<file path="src/rtl/mips_pkg.sv">
// Shared constants for the multi-cycle MIPS control path: opcodes, functs,
// ALU codes, datapath select codes and controller state codes.
package mips_pkg;

    localparam logic [5:0] OP_RTYPE = 6'b000000;
    localparam logic [5:0] OP_J     = 6'b000010;
    localparam logic [5:0] OP_JAL   = 6'b000011;
    localparam logic [5:0] OP_BEQ   = 6'b000100;
    localparam logic [5:0] OP_BNE   = 6'b000101;
    localparam logic [5:0] OP_ADDI  = 6'b001000;
    localparam logic [5:0] OP_SLTI  = 6'b001010;
    localparam logic [5:0] OP_ANDI  = 6'b001100;
    localparam logic [5:0] OP_ORI   = 6'b001101;
    localparam logic [5:0] OP_LW    = 6'b100011;
    localparam logic [5:0] OP_SW    = 6'b101011;

    localparam logic [5:0] FN_ADD = 6'b100000;
    localparam logic [5:0] FN_SUB = 6'b100010;
    localparam logic [5:0] FN_AND = 6'b100100;
    localparam logic [5:0] FN_OR  = 6'b100101;
    localparam logic [5:0] FN_SLT = 6'b101010;

    localparam logic [3:0] ALU_AND = 4'b0000;
    localparam logic [3:0] ALU_OR  = 4'b0001;
    localparam logic [3:0] ALU_ADD = 4'b0010;
    localparam logic [3:0] ALU_SUB = 4'b0110;
    localparam logic [3:0] ALU_SLT = 4'b0111;

    localparam logic [1:0] PC_SRC_ALU    = 2'b00;
    localparam logic [1:0] PC_SRC_ALUREG = 2'b01;
    localparam logic [1:0] PC_SRC_JUMP   = 2'b10;

    localparam logic [1:0] REG_DST_RT = 2'b00;
    localparam logic [1:0] REG_DST_RD = 2'b01;
    localparam logic [1:0] REG_DST_RA = 2'b10;

    localparam logic [1:0] M2R_ALUREG = 2'b00;
    localparam logic [1:0] M2R_MDR    = 2'b01;
    localparam logic [1:0] M2R_PC     = 2'b10;

    localparam logic [1:0] SRC_B_REG    = 2'b00;
    localparam logic [1:0] SRC_B_FOUR   = 2'b01;
    localparam logic [1:0] SRC_B_IMM    = 2'b10;
    localparam logic [1:0] SRC_B_BRANCH = 2'b11;

    localparam logic [3:0] S_INIT     = 4'd0;
    localparam logic [3:0] S_FETCH    = 4'd1;
    localparam logic [3:0] S_DECODE   = 4'd2;
    localparam logic [3:0] S_MEM_ADDR = 4'd3;
    localparam logic [3:0] S_MEM_RD   = 4'd4;
    localparam logic [3:0] S_WB_LW    = 4'd5;
    localparam logic [3:0] S_MEM_WR   = 4'd6;
    localparam logic [3:0] S_EXE_R    = 4'd7;
    localparam logic [3:0] S_WB_R     = 4'd8;
    localparam logic [3:0] S_EXE_I    = 4'd9;
    localparam logic [3:0] S_WB_I     = 4'd10;
    localparam logic [3:0] S_BRANCH   = 4'd11;
    localparam logic [3:0] S_JUMP     = 4'd12;
    localparam logic [3:0] S_JAL      = 4'd13;
    localparam logic [3:0] S_HALT     = 4'd15;

    // What the ALU is being used for in the current state.
    typedef enum logic [2:0] {
        ALU_CLS_NONE,
        ALU_CLS_ADD,
        ALU_CLS_SUB,
        ALU_CLS_RTYPE,
        ALU_CLS_ITYPE
    } alu_class_e;

endpackage

</file>
<file path="src/rtl/alu_decoder.sv">
// Maps the controller's ALU usage class plus opcode/funct to the ALU
// operation code, the immediate-extension mode and a funct legality flag.
module alu_decoder
    import mips_pkg::*;
(
    input  alu_class_e  alu_class_i,
    input  logic [5:0]  opcode_i,
    input  logic [5:0]  funct_i,
    output logic [3:0]  alu_ctrl_o,
    output logic        imm_zext_o,
    output logic        funct_valid_o
);

    always_comb begin
        // NOTE: every output gets a default before the case so that no path
        // leaves a signal unassigned, which would infer a latch.
        alu_ctrl_o    = ALU_AND;
        imm_zext_o    = 1'b0;
        funct_valid_o = 1'b1;
        case (alu_class_i)
            ALU_CLS_ADD: alu_ctrl_o = ALU_ADD;
            ALU_CLS_SUB: alu_ctrl_o = ALU_SUB;
            ALU_CLS_RTYPE: begin
                case (funct_i)
                    FN_ADD:  alu_ctrl_o = ALU_ADD;
                    FN_SUB:  alu_ctrl_o = ALU_SUB;
                    FN_AND:  alu_ctrl_o = ALU_AND;
                    FN_OR:   alu_ctrl_o = ALU_OR;
                    FN_SLT:  alu_ctrl_o = ALU_SLT;
                    default: funct_valid_o = 1'b0;
                endcase
            end
            ALU_CLS_ITYPE: begin
                case (opcode_i)
                    OP_ADDI: alu_ctrl_o = ALU_ADD;
                    OP_SLTI: alu_ctrl_o = ALU_SLT;
                    OP_ANDI: begin
                        alu_ctrl_o = ALU_AND;
                        imm_zext_o = 1'b1;
                    end
                    OP_ORI: begin
                        alu_ctrl_o = ALU_OR;
                        imm_zext_o = 1'b1;
                    end
                    default: alu_ctrl_o = ALU_AND;
                endcase
            end
            default: alu_ctrl_o = ALU_AND;
        endcase
    end

endmodule

</file>
<file path="src/rtl/multicycle_ctrl.sv">
// Main control FSM of the multi-cycle MIPS core: sequences fetch, decode,
// execute, memory and write-back and drives every datapath enable and select.
module multicycle_ctrl
    import mips_pkg::*;
(
    input  logic        clk,
    input  logic        rst,
    input  logic [5:0]  opcode,
    input  logic [5:0]  funct,
    input  logic        zero,
    input  logic        mem_ready,
    output logic        pc_we,
    output logic [1:0]  pc_src,
    output logic        iord,
    output logic        mem_req,
    output logic        mem_we,
    output logic        ir_we,
    output logic        reg_we,
    output logic [1:0]  reg_dst,
    output logic [1:0]  mem_to_reg,
    output logic        alu_src_a,
    output logic [1:0]  alu_src_b,
    output logic        imm_zext,
    output logic [3:0]  alu_ctrl,
    output logic        retire,
    output logic        halt,
    output logic [3:0]  state
);

    logic [3:0]  state_q, state_d;
    alu_class_e  alu_class;
    logic        funct_valid;

    alu_decoder u_alu_decoder (
        .alu_class_i   (alu_class),
        .opcode_i      (opcode),
        .funct_i       (funct),
        .alu_ctrl_o    (alu_ctrl),
        .imm_zext_o    (imm_zext),
        .funct_valid_o (funct_valid)
    );

    // NOTE: state registers use non-blocking assignment so every flop samples
    // the pre-edge value, independent of block evaluation order.
    always_ff @(posedge clk or posedge rst) begin
        if (rst) begin
            state_q <= S_INIT;
        end else begin
            state_q <= state_d;
        end
    end

    assign state = state_q;

    always_comb begin
        state_d    = state_q;
        pc_we      = 1'b0;
        pc_src     = PC_SRC_ALU;
        iord       = 1'b0;
        mem_req    = 1'b0;
        mem_we     = 1'b0;
        ir_we      = 1'b0;
        reg_we     = 1'b0;
        reg_dst    = REG_DST_RT;
        mem_to_reg = M2R_ALUREG;
        alu_src_a  = 1'b0;
        alu_src_b  = SRC_B_REG;
        retire     = 1'b0;
        halt       = 1'b0;
        alu_class  = ALU_CLS_NONE;

        case (state_q)
            S_FETCH: begin
                mem_req   = 1'b1;
                alu_src_b = SRC_B_FOUR;
                alu_class = ALU_CLS_ADD;
                ir_we     = mem_ready;
                pc_we     = mem_ready;
                if (mem_ready) state_d = S_DECODE;
            end
            S_DECODE: begin
                // PC + (imm << 2) lands in alu_reg for a possible branch.
                alu_src_b = SRC_B_BRANCH;
                alu_class = ALU_CLS_ADD;
                case (opcode)
                    OP_LW, OP_SW:                     state_d = S_MEM_ADDR;
                    OP_RTYPE:                         state_d = S_EXE_R;
                    OP_ADDI, OP_ANDI, OP_ORI, OP_SLTI: state_d = S_EXE_I;
                    OP_BEQ, OP_BNE:                   state_d = S_BRANCH;
                    OP_J:                             state_d = S_JUMP;
                    OP_JAL:                           state_d = S_JAL;
                    default:                          state_d = S_HALT;
                endcase
            end
            S_MEM_ADDR: begin
                alu_src_a = 1'b1;
                alu_src_b = SRC_B_IMM;
                alu_class = ALU_CLS_ADD;
                state_d   = (opcode == OP_LW) ? S_MEM_RD : S_MEM_WR;
            end
            S_MEM_RD: begin
                mem_req = 1'b1;
                iord    = 1'b1;
                if (mem_ready) state_d = S_WB_LW;
            end
            S_WB_LW: begin
                reg_we     = 1'b1;
                reg_dst    = REG_DST_RT;
                mem_to_reg = M2R_MDR;
                retire     = 1'b1;
                state_d    = S_FETCH;
            end
            S_MEM_WR: begin
                mem_req = 1'b1;
                mem_we  = 1'b1;
                iord    = 1'b1;
                if (mem_ready) begin
                    retire  = 1'b1;
                    state_d = S_FETCH;
                end
            end
            S_EXE_R: begin
                alu_src_a = 1'b1;
                alu_src_b = SRC_B_REG;
                alu_class = ALU_CLS_RTYPE;
                state_d   = funct_valid ? S_WB_R : S_HALT;
            end
            S_WB_R: begin
                reg_we     = 1'b1;
                reg_dst    = REG_DST_RD;
                mem_to_reg = M2R_ALUREG;
                retire     = 1'b1;
                state_d    = S_FETCH;
            end
            S_EXE_I: begin
                alu_src_a = 1'b1;
                alu_src_b = SRC_B_IMM;
                alu_class = ALU_CLS_ITYPE;
                state_d   = S_WB_I;
            end
            S_WB_I: begin
                reg_we     = 1'b1;
                reg_dst    = REG_DST_RT;
                mem_to_reg = M2R_ALUREG;
                retire     = 1'b1;
                state_d    = S_FETCH;
            end
            S_BRANCH: begin
                alu_src_a = 1'b1;
                alu_src_b = SRC_B_REG;
                alu_class = ALU_CLS_SUB;
                pc_src    = PC_SRC_ALUREG;
                pc_we     = (opcode == OP_BNE) ? !zero : zero;
                retire    = 1'b1;
                state_d   = S_FETCH;
            end
            S_JUMP: begin
                pc_src  = PC_SRC_JUMP;
                pc_we   = 1'b1;
                retire  = 1'b1;
                state_d = S_FETCH;
            end
            S_JAL: begin
                // The register file captures PC (already PC+4) as the PC loads.
                pc_src     = PC_SRC_JUMP;
                pc_we      = 1'b1;
                reg_we     = 1'b1;
                reg_dst    = REG_DST_RA;
                mem_to_reg = M2R_PC;
                retire     = 1'b1;
                state_d    = S_FETCH;
            end
            S_HALT: begin
                halt = 1'b1;
            end
            default: begin
                state_d = S_FETCH;
            end
        endcase
    end

endmodule

</file>
<file path="config.mk">
export PLATFORM = asap7
export DESIGN_NAME = multicycle_ctrl
export DESIGN_NICKNAME = d
export VERILOG_FILES = /design/src/rtl/mips_pkg.sv /design/src/rtl/alu_decoder.sv /design/src/rtl/multicycle_ctrl.sv
export SDC_FILE = /design/constraint.sdc
export NUM_CORES = 1
export LEC_CHECK = 0
export BUFFER_PORTS_ARGS = -buffer_cell BUFx2_ASAP7_75t_R
export CAP_MARGIN = 15
export CELL_PAD_IN_SITES_DETAIL_PLACEMENT = 1
export CELL_PAD_IN_SITES_GLOBAL_PLACEMENT = 1
export CORE_MARGIN = 0.5
export CORE_UTILIZATION = 35
export CORNER = TC
export DETAILED_ROUTE_END_ITERATION = 10
export MAX_ROUTING_LAYER = M5
export PLACE_DENSITY = 0.91
export SLEW_MARGIN = 30
export SYNTH_ARGS = -nofsm -noshare
export SYNTH_HDL_FRONTEND = slang
export SYNTH_SLANG_ARGS = --single-unit
</file>
<file path="constraint.sdc">
# times in ps, capacitances in fF
create_clock -name clk -period 250 [get_ports clk]
set_input_delay 25 -clock clk [delete_from_list [all_inputs] [get_ports clk]]
set_output_delay 25 -clock clk [all_outputs]
set_load 5 [all_outputs]
</file>
**Yosys cells after proc, flatten, opt, wreduce, memory -nomap -nowiden**

Index checks and enable logic that the tools add are counted.

- Flip-flop bits (word level): 4
- Bits of input ports: 16
- Output and inout bits: 26
- Word-level logic and storage cells: 84

- Equal/unequal tests: 36
- Multiplexer cells: 30
- Bitwise gates (word level): 1
- Reduce and logical (&&, ||, !) cells: 16

Operators by type and width:

| operator | number |
|---|---|
| $eq A6 B6 Y1 const B | 7 |
| $pmux W4 S8 | 1 |
| $eq A4 B4 Y1 const B | 7 |
| $eq A6 B4 Y1 const B | 4 |
| $pmux W3 S4 | 2 |
| $pmux W4 S6 | 1 |
| $eq A4 B3 Y1 const B | 4 |
| $pmux W4 S4 | 1 |
| $mux W1 | 13 |
| $eq A6 B2 Y1 const B | 2 |
| $eq A6 B3 Y1 const B | 2 |
| $mux W4 | 3 |
| $pmux W2 S2 | 3 |
| $reduce_or A2 Y1 | 6 |
| $reduce_or A4 Y1 | 3 |
| $pmux W3 S3 | 1 |
| $eq A4 B2 Y1 const B | 2 |
| $eq A3 B2 Y1 const B | 2 |
| $logic_not A6 Y1 | 1 |
| $ne A2 B2 Y1 const B | 3 |
| $pmux W2 S3 | 1 |
| $reduce_or A3 Y1 | 2 |
| $reduce_or A6 Y1 | 1 |
| $reduce_or A5 Y1 | 1 |
| other kinds (10) | 10 |

**Logic depth before layout (Yosys ltp)**

Gate-level depths: netlist of run 1.

- Depth after elaboration: 7
- Depth in mapped cells: 7
- Mapped depth without buffers: 5

**Hierarchy**

Synthesis of run 1 repeated with hierarchy kept, for this count alone.

- Cells, all modules: 131
- Area, all modules: 13.078 um2

Modules (own cells, without submodules):

| module | times used | cells an instance | area an instance (um2) |
|---|---|---|---|
| multicycle_ctrl | 1 | 99 | 10.454 |
| alu_decoder | 1 | 32 | 2.624 |

**Worst setup path before layout of run 1**

Ideal clock, no wire load.

- Kind: register to output
- Start point: register state_q[2], in the netlist state[2]
- End point: output port reg_dst[1]
- Data arrival time: 243.2 ps
- Required time: 225.0 ps
- Slack: -18.2 ps
- Cell stages (with the launch flop): 8
- Cells stage by stage: DFFASRHQNx1 -> BUFx6f -> INVx2 -> AND3x1 -> BUFx2 -> NAND2x1 -> INVx1 -> BUFx2

- Word-level cells in the longest chain between the ends: 2
- Elaborated cells on any way between the ends: 3
- Classes of those cells: eq/ne (2); mux (1)

Ends and longest elaborated chain:

| what | RTL line | RTL |
|---|---|---|
| from (decl) | multicycle_ctrl.sv:30 | `logic [3:0] state_q, state_d;` |
| from (signal assigned) | multicycle_ctrl.sv:49 | `state_q <= state_d;` |
| $eq A4 B4 Y1 | multicycle_ctrl.sv:72 | `case (state_q)` |
| $pmux W2 S2 * | multicycle_ctrl.sv:72 |  |
| to (decl) | multicycle_ctrl.sv:19 | `output logic [1:0] reg_dst,` |

Mark *: on every way between the ends. The rest lies on a longest branch, timed or not.

**Final worst setup path of run 1**

- Start point: register state_q[1], in the netlist state[1]
- End point: output port pc_we

- Word-level cells in the longest chain between the ends: 3
- Elaborated cells on any way between the ends: 6
- Classes of those cells: eq/ne (4); mux (1); reduce/logical (1)

Ends and longest elaborated chain:

| what | RTL line | RTL |
|---|---|---|
| $eq A4 B4 Y1 | multicycle_ctrl.sv:72 |  |
| $reduce_or A2 Y1 (no source line) | -- |  |
| $pmux W1 S3 * | multicycle_ctrl.sv:72 |  |
| to (decl) | multicycle_ctrl.sv:12 | `output logic pc_we,` |

Marked as above.

==> results, run 1 <==
- The checks that failed: setup timing.
- After filler insertion, the fill cell instance count of the layout stands at about 300.
- The I/O pin count is between 40 and 50.
- The commonest cells after synthesis are INVx1_ASAP7_75t_R (17), AND3x1_ASAP7_75t_R (13), AO21x1_ASAP7_75t_R (11).
- The slew at the pin with the worst max-slew slack is about 46 ps.
- The post-route minimum period is between 200 and 300 ps.
- For this run, design rule violations remaining after detail routing come to 0.
- Power spread over the standard cell area amounts to just over 30000 mW/mm^2.
- The number of cells on the worst reg-to-reg path is 10.
- The worst setup slack for register-to-register paths is -18 ps.
- The violation count after the first detailed-route iteration is 19.
- For this run, global-route usage on M3 was measured as 0.297.
- Port buffering added 40 buffers.
- The worst path buffer plus inverter count is 4.
- The element type at the critical path start is a register.
- Once routing completed, OpenROAD measured the worst setup slack at -42.0 ps.
- The die boundary height is around 7.1 um.
- The data arrival time of the critical path is between 200 and 300 ps.
- The leakage power is 23.7 nW.
- After synthesis, the cell types taking the most area are DFFASRHQNx1_ASAP7_75t_R (12%), AND3x1_ASAP7_75t_R (8.7%), AO21x1_ASAP7_75t_R (7.3%).
- In this run the critical register-to-register path is captured at state[2]$_DFFE_PP0P_.
- The effective utilization at floorplan is 0.365.
- For the final database, setup skew stands at approximately 1.3 ps.
- The number of distinct library cell variants in the gate-level netlist after synthesis is 31.
- Measured on the finished design, the core utilization comes to 0.626.
- The tree is rooted in a BUFx2_ASAP7_75t_R.
- Yosys instantiated no cell more often than INVx1_ASAP7_75t_R.
- The flip-flop and latch count after synthesis is 4.
- The flow ran to the end, but the final reports show violations.
- The first global-routing pass estimated about 760 um of wire.
- The share of flip-flops with an asynchronous set or reset is 1.00.
- The final hold violation count is 0.
- The flip-flop cell with the highest count after synthesis is DFFASRHQNx1_ASAP7_75t_R.
- The H-tree depth is 1.
- The register with the most flip-flops in the layout has 4 of them.
- M3 is the most crowded layer.
- The final route contains between 1.5k and 2k vias.
- In the global route stage, M4 resource usage came out at 0.0295.
- TritonCTS created 3 clock buffers.
- The final count of pins violating max slew is 0.
- The critical path goes through BUFx6f > BUFx6f > BUFx6f > AND3x2 > OR2x2 > AO21x1 > BUFx3.
- The insertion delay of the later-clocked pin in the worst-skew pair is between 30 and 40 ps.
- The total die area is roughly 51 um^2.
- The ratio of routed vias to standard cells is 6.63.
- In this design, the largest share of critical-path delay is due to buffers and inverters.
- The worst setup path is captured at an output port.
- Max-cap violations in this run came to 0.
- Relative to the synthesized area, the layout overhead comes to 71.6%.
- TritonCTS built the clock tree.
- Along the worst path, the maximum fanout reaches 4.
- The type of the worst min-delay path is in2async.
- Of all cell types, the one taking the most synthesized area is DFFASRHQNx1_ASAP7_75t_R.
- Counting every sink on the clock net gives 4.
- The detail route stage leaves a number of antenna-violating nets equal to 0.
- The overall fraction of global-route tracks in use is 0.159.
- Counting along the longest clock path gives a buffer depth of 2.
- The HPWL after detailed placement is 321 um.
- After clock tree synthesis, the clock-pin slew on the worst setup and hold paths is ~12 ps.
- The worst ir drop on vdd is roughly 7.7 mV.
- The final weighted congestion in routability-driven placement is roughly 0.56.
- For this run the aggregate overflow at the end of global routing stands at 0.
- In this run the tightest slew margin relative to its limit is 0.858.
- The number of placement rows is 22.
- The number of global-route vias before repair was 1614.
- The width of the chip is 7.12 um.
- The setup path with the least slack is of type reg2out.
- The M2 track demand over resource is 0.222.
- The largest single stage delay on the critical path is 70 ps.
- Data on the critical path is required at its endpoint by around 230 ps.
- The share of synthesized area in the top cell type comes to 0.116.
- The antenna diode count is 0.
- Across all hold checks on the routed design, the worst slack comes to 9.46 ps.
- Of the available clock period, the critical path in the final layout requires 1.17.
- Among all stages on the critical path, the largest delay is contributed by DFFASRHQNx1_ASAP7_75t_R.
- The sequential area share after synthesis is 0.116.
- The warning count from the yosys run is 1.
- By instance count, the cell type seen most on the critical path is BUFx6f_ASAP7_75t_R.
- The worst reg2reg path startpoint is state[0]$_DFFE_PP0P_.
- The first detailed-routing pass ran for 2 iterations.
- The number of cells produced by synthesis is approximately 130.
- The maximum frequency from static timing analysis is around 3.4 GHz.
- The number of nets in the finished design is 213.
- In the final layout, the share of cells above drive strength 1 is 0.610.
- Entering global routing, the biggest net connects 11 pins.
- Averaged over all synthesized cells, the footprint is 0.0993 um^2.
- The core region is 35.9 um^2.
- After detailed routing, the average wire length per cell comes to 2.12 um.
- The aggregate routed wire length is 507 um.
- The total setup violations reported at the end of the flow is 19.
- The critical path starts at state[1]$_DFFE_PP0P_.
- The netlist area before placement is around 13 um^2.
- Setup repair after global routing could not meet its margin everywhere.
==> power breakdown <==
part / internal [mW] / switching [mW]
Sequential: 0.0338 / 0.00920
Combinational: 0.335 / 0.300
Clock: 0.0121 / 0.00962
==> stage by stage <==
stage / setup slack (ps) / setup TNS (ps) / cell area [um^2] / std cells / total power [mW]
2_1_floorplan: -5.17 / -5.17 / 13.4 / 135 / 0.374
3_3_place_gp: -8.76 / -9.86 / 18.1 / 222 / 0.485
3_5_place_dp: -15.3 / -30.4 / 18.1 / 222 / 0.493
4_1_cts: -40.9 / -304 / 21.1 / 236 / 0.623
5_1_grt: -49.2 / -593 / 22.5 / 239 / 0.716
6_report: -42.0 / -453 / 22.5 / 239 / 0.699
==> area by class of cell <==
type                       instances  area (um^2)  area share
sequential                         4         1.52      0.0674
tie                                5        0.219     0.00972
inverter                          19         1.04      0.0460
tap                               44         1.28      0.0570
timing repair buffer              71         7.96       0.354
clock buffer                       3        0.219     0.00972
multi-input combinational         93         10.3       0.456
==> worst max path at each step <==
| stage | end | slack, ps | cells past startpoint |
|---|---|---|---|
| final | pc_we | -42 | 7 |
| after global routing | retire | -49 | 7 |
| after CTS | alu_ctrl[0] | -41 | 6 |
| after detailed placement | alu_ctrl[0] | -15 | 6 |
| after global placement | alu_ctrl[0] | -9 | 6 |
| after floorplan | alu_ctrl[0] | -5 | 6 |
==> layer usage <==
layer / wire length [um] / vias to the layer above
M1: - / 584
M2: 173 / 874
M3: 285 / 99
M4: 29 / 27
M5: 18 / 0
M6: 0 / 0
M7: 0 / -
==> layout by cell type, fill, tap and decap left out, types with 2 or more instances in the layout <==
cell                     instances
DFFASRHQNx1_ASAP7_75t_R          4
AO21x1_ASAP7_75t_R              11
BUFx12f_ASAP7_75t_R              5
NOR2x1_ASAP7_75t_R               4
AND3x4_ASAP7_75t_R               4
NAND2x1_ASAP7_75t_R              7
BUFx6f_ASAP7_75t_R              20
AO221x1_ASAP7_75t_R              2
OR4x1_ASAP7_75t_R                2
AND2x2_ASAP7_75t_R               7
INVx3_ASAP7_75t_R                2
BUFx3_ASAP7_75t_R               26
AND3x1_ASAP7_75t_R              10
AND4x1_ASAP7_75t_R               6
OA211x2_ASAP7_75t_R              2
INVx1_ASAP7_75t_R               13
OA21x2_ASAP7_75t_R               6
BUFx2_ASAP7_75t_R               23
OR5x1_ASAP7_75t_R                2
INVx2_ASAP7_75t_R                3
NOR2x2_ASAP7_75t_R               2
OR2x2_ASAP7_75t_R                5
XOR2x2_ASAP7_75t_R               2
AND2x4_ASAP7_75t_R               2
OA33x2_ASAP7_75t_R               3
TIEHIx1_ASAP7_75t_R              4
OR3x1_ASAP7_75t_R                7
==> timing repair <==
item,CTS,global route
gates resized for setup,56,27
hold buffers,1,0
pin swaps,11,11
endpoints found under the setup margin,16,24
hold endpoints to repair,4,0
setup buffers,10,5
==> cell families (layout without fill, tap and decap cells) <==
group | count (synthesis) | in the layout | share of synthesized area
compound gates | 29 | 29 | 0.253
xor+xnor | 2 | 2 | 0.0245
other cells | 2 | 5 | 0.00667
buf+inv | 33 | 93 | 0.158
simple gates | 62 | 62 | 0.443
flops | 4 | 4 | 0.116
==> worst min-delay path: cells and delay by family <==
kind | cells | cell delay [ps]
buffers and inverters | 3 | 49
No activity file was read; power rests on OpenSTA's default activity.
==> inputs of run 2 (changes only) <==
clock period = 310 ps   (was 250 ps; I/O delays follow)
==> run 2 against run 1 <==
Compared with the run above: the run now ends clean; highest routed layer unchanged; clock power shrank 28%; total power shrank 44%; hold slack lost 9.0 ps; die area is the same.
==> results, run 2 (same netlist as run 1, synthesis figures left out) <==
- The flow ran to the end, and the final reports show no timing, DRC or antenna violations.
- In this run the worst path has a maximum fanout of 8.
- The number of global-route vias before repair came to 1352.
- After detailed routing, the M3 layer carries roughly 190 um of wire.
- The count of placed standard cells including taps is about 210.
- The first global-routing pass estimated just under 600 um of wire.
- The standard cell core area is between 30 and 40 um^2.
- The total iterations of the first detailed-routing run is 3.
- STA classifies the critical path endpoint as an output port.
- The worst hold path belongs to the class in2async.
- The first routing iteration left 24 violations.
- The clock passes through at most 2 buffers.
- At the worst endpoint, the required time is between 200 and 300 ps.
- The wire length on M2 is approximately 140 um.
- The critical path class is reg2out.
- The library cell used most frequently in the layout, excluding fill and tap cells, is BUFx2_ASAP7_75t_R.
- Across all layers, the routed design uses between 1k and 1.5k vias.
- The CTS root buffer is BUFx2_ASAP7_75t_R.
- Detailed placement ended at an HPWL of 305 um.
- The filler-free cell count of the finished design is between 200 and 250.
- The sum of M4 wire segment lengths after detailed routing is between 20 and 30 um.
- The worst path buffer plus inverter count is 2.
- The mean routed wirelength per cell is ~1.6 um.
- The number of buffers added by the clock tree synthesis step is 3.
- The register with the most flip-flops in the layout has 4 of them.
- The worst flop-to-flop path endpoint is state[0]$_DFFE_PP0P_.
- The total setup violations reported at the end of the flow is 0.
- The aggregate negative setup slack is 0 ps.
- At the worst endpoint, the arrival time is 268 ps.
- The worst clock skew on the final layout is roughly 1.2 ps.
- Once layout is complete, the utilization of the core stands at 0.491.
- The final hold violation count is 0.
- Clock-pin slew was measured on the worst setup and hold paths at about 9.5 ps.
- The worst register-to-register path begins at state[1]$_DFFE_PP0P_.
- At the end of routability-driven placement, the weighted congestion stood at between 0.5 and 0.6.
- During placement, the flow inserted port buffers numbering 40.
- The slowest stage of the critical path is the DFFASRHQNx1_ASAP7_75t_R cell.
- In this run, post-CTS hold repair placed 0 buffers.
- For the finished layout, the period the worst path requires is 299 ps.
- For the pin with the worst max-slew slack, the measured transition is slightly below 70 ps.
- The residual DRC count is 0.
- The final count of pins violating max slew is 0.
- Summed over all cells, the static leakage comes to 15.0 nW.
- The floorplan step defined a die boundary enclosing between 50 and 60 um^2.
- The repair_antennas step left the layout with diodes totalling 0.
- The critical path goes through BUFx6f > NOR2x2 > AND3x2 > AND5x1 > AO221x1 > BUFx3.
- After layout, the design draws a total of around 400 uW.
- The largest net degree at the start of global routing is 16.
- The ratio of total power to cell area is 22300 mW/mm^2.
- On the critical path the largest part of the delay comes from simple AND/OR/NAND/NOR gates.
- In the layout the commonest cells are BUFx2_ASAP7_75t_R (42), INVx1_ASAP7_75t_R (17), AND3x1_ASAP7_75t_R (13), BUFx3_ASAP7_75t_R (13), AO21x1_ASAP7_75t_R (11).
- The insertion delay of the later-clocked pin in the worst-skew pair is 34 ps.
- The worst setup slack for register-to-register paths is 66 ps.
- Measured against its own limit, the worst slew margin works out to 0.786.
- The worst ir drop on vdd is 4.09 mV.
- Measured in cells, the most critical reg-to-reg path has a length of 6.
- The critical path's largest stage delay is 61 ps.
- The width of the chip is 7.12 um.
- The floorplan step set the die height to 7.12 um.
- The I/O pin count is 42.
- The tree built by TritonCTS fans out to 4 sinks.
- From synthesis to final layout, the design area changed by 34.7%.
- The effective utilization at floorplan is 0.365.
- OpenSTA, run right after detailed placement, puts the worst setup slack at about 39 ps.
- In the routed layout, each cell is associated on average with a via count of a little over 6.
- The number of maximum-capacitance violations is 0.
- Based on the critical path, the design can be clocked at up to approximately 3.3 GHz.
- TritonCTS built the clock tree.
- After the last flow step, the layout net total stands at slightly below 200.
- The aggregate routed wire length is 364 um.
- The total overflow reported by the global router is 0.
- The element type at the critical path start is a register.
- The number of placement rows is 22.
- The residual antenna-violating net count after detailed routing is 0.
- Across all setup checks in the final design, the least slack found is approximately 11 ps.
- The overall fraction of global-route tracks in use is 0.121.
- The layout cell share with drive strength beyond 1 is 0.508.
- The portion of the clock cycle consumed by the worst path in the final layout is 0.965.
- CTS built an H-tree with a depth of 1.
-- run 2: cell types whose count changed in the layout (fill, tap and decap cells not counted), moves of 2 or more --
cell / delta
AND2x2_ASAP7_75t_R: +2
AND2x4_ASAP7_75t_R: -2
AND3x1_ASAP7_75t_R: +3
AND3x4_ASAP7_75t_R: -4
BUFx12f_ASAP7_75t_R: -5
BUFx2_ASAP7_75t_R: +19
BUFx3_ASAP7_75t_R: -13
BUFx6f_ASAP7_75t_R: -19
INVx1_ASAP7_75t_R: +4
INVx3_ASAP7_75t_R: -2
-- run 2: worst max path at each step --
stage          cells past startpoint            startpoint  slack, ps           to
6_report                           6  state[1]$_DFFE_PP0P_         11  alu_ctrl[0]
5_1_grt                            5  state[3]$_DFFE_PP0P_       -0.1        pc_we
2_1_floorplan                      7  state[2]$_DFFE_PP0P_         36   reg_dst[1]
4_1_cts                            6  state[1]$_DFFE_PP0P_        0.3  alu_ctrl[0]
3_3_place_gp                       6  state[1]$_DFFE_PP0P_         40  alu_ctrl[0]
3_5_place_dp                       6  state[1]$_DFFE_PP0P_         39  alu_ctrl[0]
-- run 2: power by group --
part	leakage, nW	total [mW]	internal [mW]	switching (mW)
combinational	14.1	0.344	0.154	0.191
clock	0.205	0.0156	0.00971	0.00585
sequential	0.699	0.0347	0.0273	0.00737
total	15.0	0.395	0.191	0.204
-- run 2: worst register-to-register path, stage by stage (launching register included) --
cell and delay, ps:
DFFASRHQNx1_ASAP7_75t_R 60, BUFx6f_ASAP7_75t_R 26, NOR2x2_ASAP7_75t_R 16, AND3x2_ASAP7_75t_R 23, OA211x2_ASAP7_75t_R 35, AO221x1_ASAP7_75t_R 38
OA33x2_ASAP7_75t_R 40
-- run 2: area by class of cell --
cell class	count	area, um^2
Clock buffer	3	0.219
Fill cell	306	18.3
Inverter	19	0.860
Multi-Input combinational cell	93	9.43
Sequential cell	4	1.52
Tap cell	44	1.28
Tie cell	5	0.219
Timing Repair Buffer	53	4.13
-- run 2: layer usage --
layer,up-vias,share of wire,global-route usage
M1,548,-,-
M2,711,0.37,0.186
M3,84,0.52,0.206
M4,20,0.074,0.0228
M5,0,0.033,0.0323
M6,0,0,-
M7,-,0,-
-- run 2: metrics by stage --
stage               cell area (um^2)  hold slack (ps)
floorplan                       13.2             18.5
detailed placement              17.0             37.2
global placement                17.0             37.2
CTS                             17.2            0.184
global route                    17.7            0.864
finish                          17.7            0.437
-- run 2: repair_timing --
| action | CTS | global route |
|---|---|---|
| gates resized for setup | 0 | 1 |
| setup endpoints to repair | 0 | 3 |
| setup buffers | 0 | 5 |
==> inputs of run 3 (changes only) <==
PLACE_DENSITY = not set   (was 0.91)
PLACE_DENSITY_LB_ADDON = 0.05   (was not set)
REMOVE_ABC_BUFFERS = 1   (was not set)
==> run 3 against run 2 <==
Compared with the run above: via count grew 0.66%; register-to-register slack lost 17 ps; hold slack gained 1.8 ps; final area grew 1.7%; die area is the same; sequential power shrank 2%.
==> results, run 3 (same netlist as run 1, synthesis figures left out) <==
- The final hold violation count is 0.
- In this run the worst hold path is classified as in2async.
- The total area inside the core boundary comes to around 36 um^2.
- The count of port buffers added during placement is 40.
- 0 antenna diodes ended up in the layout.
- The number of placement rows is 22.
- Static timing analysis puts the maximum clock frequency at 3.32 GHz.
- The worst pin sits at a relative slew slack of 0.869.
- The final core utilization is 0.500.
- The I/O pin count is 42.
- The maximum root-to-sink buffer count is 2.
- The library cell appearing most often on the critical path is BUFx3_ASAP7_75t_R.
- The total die area is approximately 50 um^2.
- The final weighted congestion in routability-driven placement is about 0.55.
- In the layout the commonest cells are BUFx2_ASAP7_75t_R (42), INVx1_ASAP7_75t_R (17), AND3x1_ASAP7_75t_R (13), BUFx3_ASAP7_75t_R (13), AO21x1_ASAP7_75t_R (11).
- After filler insertion, the fill cell instance count of the layout stands at about 300.
- The area growth from synthesis to layout is 36.9%.
- VDD sags by at most about 4.5 mV.
- The worst clock skew on the final layout is around 1.2 ps.
- In this run the horizontal extent of the chip is about 7.1 um.
- The number of buffers added by the clock tree synthesis step is 3.
- The clock slew seen by the registers of the worst setup and hold paths is 10 ps.
- Counting every sink on the clock net gives 4.
- The number of global-route vias before repair came to approximately 1.4k.
- After the first detailed-routing iteration, the DRC count stood at 44.
- The post-route minimum period is roughly 300 ps.
- On the worst path, the slowest cell contributes a delay of ~63 ps.
- The final layout contains routed wiring with a total length of 353 um.
- The number of maximum-capacitance violations is 0.
- Setup violations remaining at the end of the flow were counted as 0.
- The ratio of total power to cell area is around 22000 mW/mm^2.
- Detailed routing inserted a total of roughly 1.4k vias.
- The effective utilization at floorplan is 0.365.
- The flow ran to the end, and the final reports show no timing, DRC or antenna violations.
- The final layout contains ~200 nets.
- Setup repair after global routing left no endpoint under its margin.
- Of the cells placed in the final design, the portion with a size suffix greater than 1 is 0.514.
- The portion of the clock cycle consumed by the worst path in the final layout is 0.972.
- The data required time of the critical path is ~280 ps.
- For this design the static power due to leakage is 15.4 nW.
- The wire-length estimate of the detail-placed layout is roughly 290 um.
- For the worst setup path, the data arrival time is roughly 270 ps.
- Dividing the detail-routed via count by the number of cells gives 6.15.
- The total overflow reported by the global router is 0.
- The maximum fanout along the worst path is 4.
- TritonCTS built the clock tree.
- The final count of pins violating max slew came to 0.
- The element type at the critical path end is an output port.
- The residual DRC count is 0.
- The flip-flop count of the largest register after layout is 4.
- The critical path class is reg2out.
- The total iterations of the first detailed-routing run is 2.
- The CTS root buffer is BUFx2_ASAP7_75t_R.
- The aggregate negative setup slack is 0 ps.
- The commonest non-fill, non-tap cell in the layout is BUFx2_ASAP7_75t_R.
- The critical-path cell with the highest stage delay is DFFASRHQNx1_ASAP7_75t_R.
- The element type at the critical path start is a register.
- Dividing the detail-routed wire length by the instance count gives ~1.6 um.
- The die boundary height is slightly above 7 um.
- The H-tree depth is 1.
- Across every metal layer, demand over resource in global routing totals 0.116.
- The signal on the critical path passes through BUFx3 > NOR2x2 > AND3x2 > AND5x1 > AO221x1 > BUFx3.
- The count of hold buffers inserted by post-cts repair is 0.
- The detail route stage leaves a number of antenna-violating nets equal to 0.
- The largest net degree at the start of global routing is 14.
- Clock latency on the worst-skew pair, taken at its later pin, is roughly 34 ps.
- The first global-routing pass estimated roughly 580 um of wire.
- For the pin with the worst max-slew slack, the measured transition is 41.9 ps.
[run 3: cell count changes in the layout (fill, tap and decap cells not counted)]
cell	delta
BUFx6f_ASAP7_75t_R	+2
[run 3: layout make-up]
class	count	area, um^2	share of cell area
Multi-Input combinational cell	93	9.43	0.526
Timing Repair Buffer	55	4.42	0.246
Sequential cell	4	1.52	0.0845
Tap cell	44	1.28	0.0715
Inverter	19	0.860	0.0479
Clock buffer	3	0.219	0.0122
Tie cell	5	0.219	0.0122
[run 3: metrics by stage]
step                hold WS [ps]  worst slack [ps]  power (mW)  area, um^2  std cells
floorplan                   18.5             -22.6       0.276        12.0        121
global placement            37.3              33.9       0.365        17.1        214
detailed placement          38.0              31.3       0.367        17.1        214
CTS                         2.37              6.37       0.404        17.9        223
global route                2.59              1.15       0.418        17.9        223
finish                      2.25              8.61       0.403        17.9        223
[run 3: worst paths after layout]
kind                                           start              endpoint  slack (ps)  cells after the start
min in group clk                           mem_ready  state[1]$_DFFE_PP0P_          42                      2
worst max register to register  state[3]$_DFFE_PP0P_  state[1]$_DFFE_PP0P_          50                      7
worst max-delay path            state[2]$_DFFE_PP0P_           alu_ctrl[0]           9                      6
max in group asynchronous                        rst  state[3]$_DFFE_PP0P_         296                      2
worst min-delay path                             rst  state[0]$_DFFE_PP0P_           2                      2
worst min register to register  state[2]$_DFFE_PP0P_  state[3]$_DFFE_PP0P_         106                      2
[run 3: routing by layer]
layer / GRT usage / vias up / routed length [um]
M1: - / 552 / -
M7: - / - / 0
M2: 0.189 / 722 / 133
M4: 0.0152 / 20 / 21
M6: - / 0 / 0
M3: 0.200 / 78 / 185
M5: 0.0215 / 0 / 12
[run 3: timing repair]
| item | CTS | global route |
|---|---|---|
| gates resized for setup | 0 | 1 |
| setup buffers | 6 | 0 |
| endpoints found under the setup margin | 1 | 1 |
[run 3: where the power goes]
| group | leakage (nW) | switching, mW | total, mW | internal, mW |
|---|---|---|---|---|
| registers | 0.699 | 0.00674 | 0.0340 | 0.0273 |
| logic | 14.5 | 0.191 | 0.353 | 0.162 |
| clock network | 0.205 | 0.00594 | 0.0157 | 0.00972 |
[run 3: worst max-delay path, delay by kind of cell, from the launching register on]
| family | cells | cell delay [ps] |
|---|---|---|
| buffers and inverters | 2 | 52 |
| DFF | 1 | 63 |
| and+or+nand+nor | 3 | 91 |
| AOI/OAI and AO/OA | 1 | 29 |
